`config.mk`:
```
export PLATFORM = asap7
export DESIGN_NAME = dilate_3x3
export DESIGN_NICKNAME = d
export VERILOG_FILES = /design/src/rtl/dilate_3x3_pkg.sv /design/src/rtl/line_buf_1b.sv /design/src/rtl/dilate_3x3.sv
export SDC_FILE = /design/constraint.sdc
export NUM_CORES = 2
export LEC_CHECK = 0
export BUFFER_PORTS_ARGS = -buffer_cell BUFx2_ASAP7_75t_R
export CORE_MARGIN = 2
export CORE_UTILIZATION = 30
export CORNER = TC
export CTS_CLUSTER_DIAMETER = 50
export DETAILED_ROUTE_END_ITERATION = 16
export GPL_TIMING_DRIVEN = 0
export PLACE_DENSITY = 0.43
export SLEW_MARGIN = 20
export SYNTH_ARGS = -nofsm -noshare
export SYNTH_HDL_FRONTEND = slang
export SYNTH_HIERARCHICAL = 1
export SYNTH_MINIMUM_KEEP_SIZE = 0
export SYNTH_SLANG_ARGS = --single-unit
```
`constraint.sdc`:
```
# times in ps, capacitances in fF
create_clock -name clk -period 695 [get_ports clk]
set_input_delay 139 -clock clk [delete_from_list [all_inputs] [get_ports clk]]
set_output_delay 139 -clock clk [all_outputs]
set_load 5 [all_outputs]
```
`src/rtl/dilate_3x3_pkg.sv`:
```
// dilate_3x3_pkg: shared raster defaults, window/edge types and the border-masking helper
// used by the 3x3 binary dilation stage.
package dilate_3x3_pkg;

    localparam int DEF_COL = 1280;
    localparam int DEF_ROW = 720;

    // Flags captured with each window: which taps fall outside the frame.
    typedef struct packed {
        logic row1;
        logic row2;
        logic col1;
        logic col2;
    } edge_t;

    // taps[0] = column c, taps[1] = c-1, taps[2] = c-2
    function automatic logic [2:0] mask_taps(input logic [2:0] taps, input logic row_off, input edge_t e);
        return row_off ? 3'b000 : {taps[2] & ~e.col2, taps[1] & ~e.col1, taps[0]};
    endfunction

endpackage

```
`src/rtl/line_buf_1b.sv`:
```
// line_buf_1b: synchronous 1-bit RAM with registered read; a read and a write on the
// same address in the same cycle returns the old contents.
module line_buf_1b #(
    parameter int DEPTH = 1280,
    parameter int AW    = $clog2(DEPTH)
) (
    input  logic          clk,
    input  logic          rst,
    input  logic          i_we,
    input  logic [AW-1:0] i_waddr,
    input  logic          i_wd,
    input  logic          i_re,
    input  logic [AW-1:0] i_raddr,
    output logic          o_q
);

    logic r_mem [DEPTH];

    always_ff @(posedge clk) begin
        if (i_we) r_mem[i_waddr] <= i_wd;
    end

    always_ff @(posedge clk or posedge rst) begin
        if (rst)       o_q <= 1'b0;
        else if (i_re) o_q <= r_mem[i_raddr];
    end

endmodule

```
`src/rtl/dilate_3x3.sv`:
```
// dilate_3x3: binary 3x3 dilation of a 1-bit mask stream, window ending at the current
// pixel, frame borders masked, fixed 3-clock latency with optional bypass.
module dilate_3x3
    import dilate_3x3_pkg::*;
#(
    parameter int U_COL = DEF_COL,
    parameter int U_ROW = DEF_ROW
) (
    input  logic clk,
    input  logic rst,
    input  logic en,
    input  logic in_de,
    input  logic in_data,
    output logic out_de,
    output logic out_data,
    output logic frame_done
);

    localparam int CNT_W = $clog2(U_COL);
    localparam int ROW_W = $clog2(U_ROW);

    logic [CNT_W-1:0] r_col;
    logic [CNT_W-1:0] r_col_d;
    logic [ROW_W-1:0] r_row;
    logic             w_col_last;
    logic             w_row_last;
    logic             w_lb1_q;
    logic             w_lb2_q;
    logic [2:0]       r_bot;
    logic [1:0]       r_mid_sh;
    logic [1:0]       r_top_sh;
    logic [2:0]       w_mid;
    logic [2:0]       w_top;
    edge_t            r_edge;
    logic [2:0]       r_or;
    logic             r_ctr;
    logic [2:0]       r_de;
    logic [2:0]       r_tag;

    assign w_col_last = r_col == CNT_W'(U_COL - 1);
    assign w_row_last = r_row == ROW_W'(U_ROW - 1);
    assign w_mid      = {r_mid_sh, w_lb1_q};
    assign w_top      = {r_top_sh, w_lb2_q};

    always_ff @(posedge clk or posedge rst) begin
        if (rst) begin
            r_col   <= '0;
            r_col_d <= '0;
            r_row   <= '0;
        end else if (in_de) begin
            r_col   <= w_col_last ? '0 : r_col + 1'b1;
            r_col_d <= r_col;
            r_row   <= w_col_last ? (w_row_last ? '0 : r_row + 1'b1) : r_row;
        end
    end

    // lb1 holds the previous line; its read port doubles as the (r-1, c) tap.
    line_buf_1b #(.DEPTH(U_COL), .AW(CNT_W)) u_lb1 (
        .clk     (clk),
        .rst     (rst),
        .i_we    (in_de),
        .i_waddr (r_col),
        .i_wd    (in_data),
        .i_re    (in_de),
        .i_raddr (r_col),
        .o_q     (w_lb1_q)
    );

    // lb2 receives lb1's old contents one valid pixel later, at the column just read.
    line_buf_1b #(.DEPTH(U_COL), .AW(CNT_W)) u_lb2 (
        .clk     (clk),
        .rst     (rst),
        .i_we    (in_de),
        .i_waddr (r_col_d),
        .i_wd    (w_lb1_q),
        .i_re    (in_de),
        .i_raddr (r_col),
        .o_q     (w_lb2_q)
    );

    always_ff @(posedge clk or posedge rst) begin
        if (rst) begin
            r_bot    <= '0;
            r_mid_sh <= '0;
            r_top_sh <= '0;
            r_edge   <= '0;
        end else if (in_de) begin
            r_bot    <= {r_bot[1:0], in_data};
            r_mid_sh <= {r_mid_sh[0], w_lb1_q};
            r_top_sh <= {r_top_sh[0], w_lb2_q};
            r_edge   <= '{row1: r_row == '0, row2: r_row < ROW_W'(2),
                          col1: r_col == '0, col2: r_col < CNT_W'(2)};
        end
    end

    always_ff @(posedge clk or posedge rst) begin
        if (rst) begin
            r_or     <= '0;
            r_ctr    <= 1'b0;
            out_data <= 1'b0;
            r_de     <= '0;
            r_tag    <= '0;
        end else begin
            r_or     <= {|mask_taps(w_top, r_edge.row2, r_edge),
                         |mask_taps(w_mid, r_edge.row1, r_edge),
                         |mask_taps(r_bot, 1'b0, r_edge)};
            r_ctr    <= r_bot[0];
            out_data <= en ? |r_or : r_ctr;
            r_de     <= {r_de[1:0], in_de};
            r_tag    <= {r_tag[1:0], in_de & w_col_last & w_row_last};
        end
    end

    assign out_de     = r_de[2];
    assign frame_done = r_tag[2];

endmodule

```
==> results.sh <==
export IMPL_outcome="finished, violations left"
export IMPL_violations="setup timing"
export IMPL_ys_top_cells_by_area="DFFHQNx1, AND3x1, AOI21x1, NAND2x1, OR2x2"
export IMPL_pwr_share_comb_pct=49.3
export IMPL_initial_utilization_pct=30.1
export IMPL_yosys_area_top_type="DFFHQNx1"
export IMPL_setup_worst_path_end_class="flip-flop"
export IMPL_slew_viol_final=0
export IMPL_min_period_ps=712
export IMPL_numCtsBuffers=164
export IMPL_clk_latency_ps=137
export IMPL_grt_pass1_vias=139000
export IMPL_cts_sinks=2616
export IMPL_cp_depth=14
export IMPL_pre_cts_ws_ps=-65.4
export IMPL_placed_cells=18300
export IMPL_crit_family="buffers and inverters"
export IMPL_min_path_type="flip-flop to flip-flop"
export IMPL_max_stage_delay_ps=79
export IMPL_clkPwrFrac_pct=23.5
export IMPL_syn_inst=17200
export IMPL_cp_num_buf_inv=6
export IMPL_vias_per_cell=10.3
export IMPL_ctsRootBufferMaster="BUFx16f"
export IMPL_core_area_mm2=0.00688
export IMPL_totalPowerFinal_mw=19.9
export IMPL_synth_flop_cell="DFFHQNx1"
export IMPL_grt_max_degree=23
export IMPL_die_w_um=87.1
export IMPL_hold_viol=0
export IMPL_io_pins=8
export IMPL_wl_per_cell_um=6.74
export IMPL_fmax_ghz=1.40
export IMPL_htree_levels=4
export IMPL_wl_um=125000
export IMPL_antenna_left=0
export IMPL_fin_worst_skew_ps=14.0
export IMPL_drive_above_1_share_pct=31.4
export IMPL_rr_worst_depth=14
export IMPL_power_switching_mw=8.83
export IMPL_ys_async_sr_fraction_pct=2.14
export IMPL_rsz0062_at_grt="no"
export IMPL_cp_required_ps=825
export IMPL_worst_slack_ps=-17.2
export IMPL_setup_violations=2
export IMPL_clockBufferDepth=4
export IMPL_max_cap_violations=0
export IMPL_rows=307
export IMPL_yosysUniqueCellTypes=44
export IMPL_fin_crit_sh_pct=102
export IMPL_power_density_mw_per_mm2=9030
export IMPL_utilization_pct=31.9
export IMPL_die_area_mm2=0.00759
export IMPL_crit_chain="INVx1 > BUFx6f > INVx2 > BUFx3 > BUFx2 > BUFx2 > OA211x2 > OA21x2 > OR4x1 > AND3x1 > OR3x1 > OA211x2 > AO21x1 > AO31x2"
export IMPL_cts_clk_slew_worst_paths_ps=16
export IMPL_crit_slowest_cell="DFFASRHQNx1"
export IMPL_drtIter0Drc=4392
export IMPL_crit_arrival_ps=842
export IMPL_critPathMaxFanout=10
export IMPL_fin_nets=17400
export IMPL_fillers=33100
export IMPL_stdcell_count=18600
export IMPL_place_hpwl_um=84000
export IMPL_layout_commonest_cell="AND3x1"
export IMPL_final_cell_mix="AND3x1, DFFHQNx1, NAND2x1"
export IMPL_grt_pass1_wl_um=150000
export IMPL_path_class="flip-flop to flip-flop"
export IMPL_p_sw_share_pct=44.5
export IMPL_tritoncts="built"
export IMPL_drc=0
export IMPL_place_congestion=0.691
export IMPL_ir_worst_vdd_v=0.00342
export IMPL_start_kind="flip-flop"
export IMPL_io_buffers=7
export IMPL_avgSynthCellArea_um2=0.121
export IMPL_internal_power_mw=11.0
export IMPL_dieHeight_um=87.1
export IMPL_ys_ff_latch=2616
export IMPL_p_seq_share_pct=27.2
export IMPL_syn_area_mm2=0.00207
export IMPL_num_vias=192000
export IMPL_syn2layout_area_growth_pct=6.11
export IMPL_n_antenna_cell=0
export IMPL_first_pass_iters=7
export IMPL_whs_path_depth=1
export IMPL_yosysTopAreaCellShare_pct=36.0
export IMPL_cellLeakagePower_nw=2140
export IMPL_grt_ovfl_total=0
export IMPL_synth_warnings=34
export IMPL_relSlewSlack_pct=15.8
export IMPL_ys_seq_area_share_pct=37.0
export IMPL_groute_usage_overall_pct=18.7
export IMPL_tightestPinTransition_ps=270
-- final timing paths --
kind	start	to	slack [ps]
setup / recovery	r_col[1]$_DFFE_PP0P_	u_lb2/o_q$_DFFE_PP0P_	-17
hold / removal	r_de[0]$_DFF_PP0_	r_de[1]$_DFF_PP0_	47
setup reg to reg	r_col[1]$_DFFE_PP0P_	u_lb2/o_q$_DFFE_PP0P_	-17
hold reg to reg	r_de[0]$_DFF_PP0_	r_de[1]$_DFF_PP0_	47
max in group asynchronous	rst	r_col_d[3]$_DFFE_PP0P_	519
min in group asynchronous	rst	u_lb2/o_q$_DFFE_PP0P_	50
-- layer usage --
layer	track usage [%]	routed length [um]
M2	38.2	42300
M3	37.6	58600
M4	8.50	16300
M5	7.37	8140
M6	0	84
M7	0.00721	5
-- power groups by stage --
stage,registers (mW),clock network [mW],logic (mW)
2_1_floorplan,5.53,0,5.74
3_3_place_gp,5.56,0,9.26
3_5_place_dp,5.56,0,9.25
4_1_cts,5.42,4.63,9.26
5_1_grt,5.42,4.76,9.53
6_report,5.41,4.67,9.79
-- layout make-up --
class                   count  area, um2  share of cell area (%)
plain buffers            1861        140                    6.35
clock buffers             264       87.2                    3.97
well taps                1077       31.4                    1.43
multi-input cells       11600       1120                    50.8
repair buffers             18       1.98                  0.0902
tie cells                  56       2.45                   0.111
clock inverters            29       3.43                   0.156
flip-flops and latches   2616        768                    34.9
inverters                1092       47.9                    2.18
-- through the flow --
stage	setup TNS, ps	cell area, um2	hold slack, ps
floorplan	0	2070	46.6
global placement	-98.4	2110	47.7
detailed placement	-94.2	2110	47.4
CTS	0	2200	5.40
global route	0	2200	33.3
finish	-28.7	2200	47.3
-- registers in the layout (all words and copies together), names as in the netlist, 2 cells and up --
register     count
u_lb1/r_mem   1280
u_lb2/r_mem   1280
r_col           11
r_col_d         11
r_row           10
r_edge           4
r_bot            3
r_de             3
r_or             3
r_tag            3
r_mid_sh         2
r_top_sh         2
-- timing repair --
item,in CTS,in global routing
endpoints found under the setup margin,2,2
hold buffers,5,0
gates cloned,0,0
setup buffers,0,2
endpoints found under the hold margin,17,0
gates resized for setup,8,4
-- synthesized netlist by cell type, types with 127 or more instances --
master	n
BUFx2	1685
DFFHQNx1	2560
OR2x2	1694
AO21x1	1345
AOI21x1	1572
NOR2x1	127
AND3x1	2640
OR4x1	138
INVx1	1087
OR3x1	139
OA21x2	227
BUFx3	148
AND2x2	231
OA211x2	1064
NAND2x1	2066
-- logic make-up (layout without fill, tap and decap cells) --
logic type	Yosys count	in the layout	synth area share, %
flops	2616	2616	37.0
compound gates	4486	4486	23.6
xor+xnor	12	12	0.0929
buf+inv	2953	3264	9.04
simple gates	7114	7114	30.2
other cells	3	56	0.00633
No activity file was read; power rests on OpenSTA's default activity.
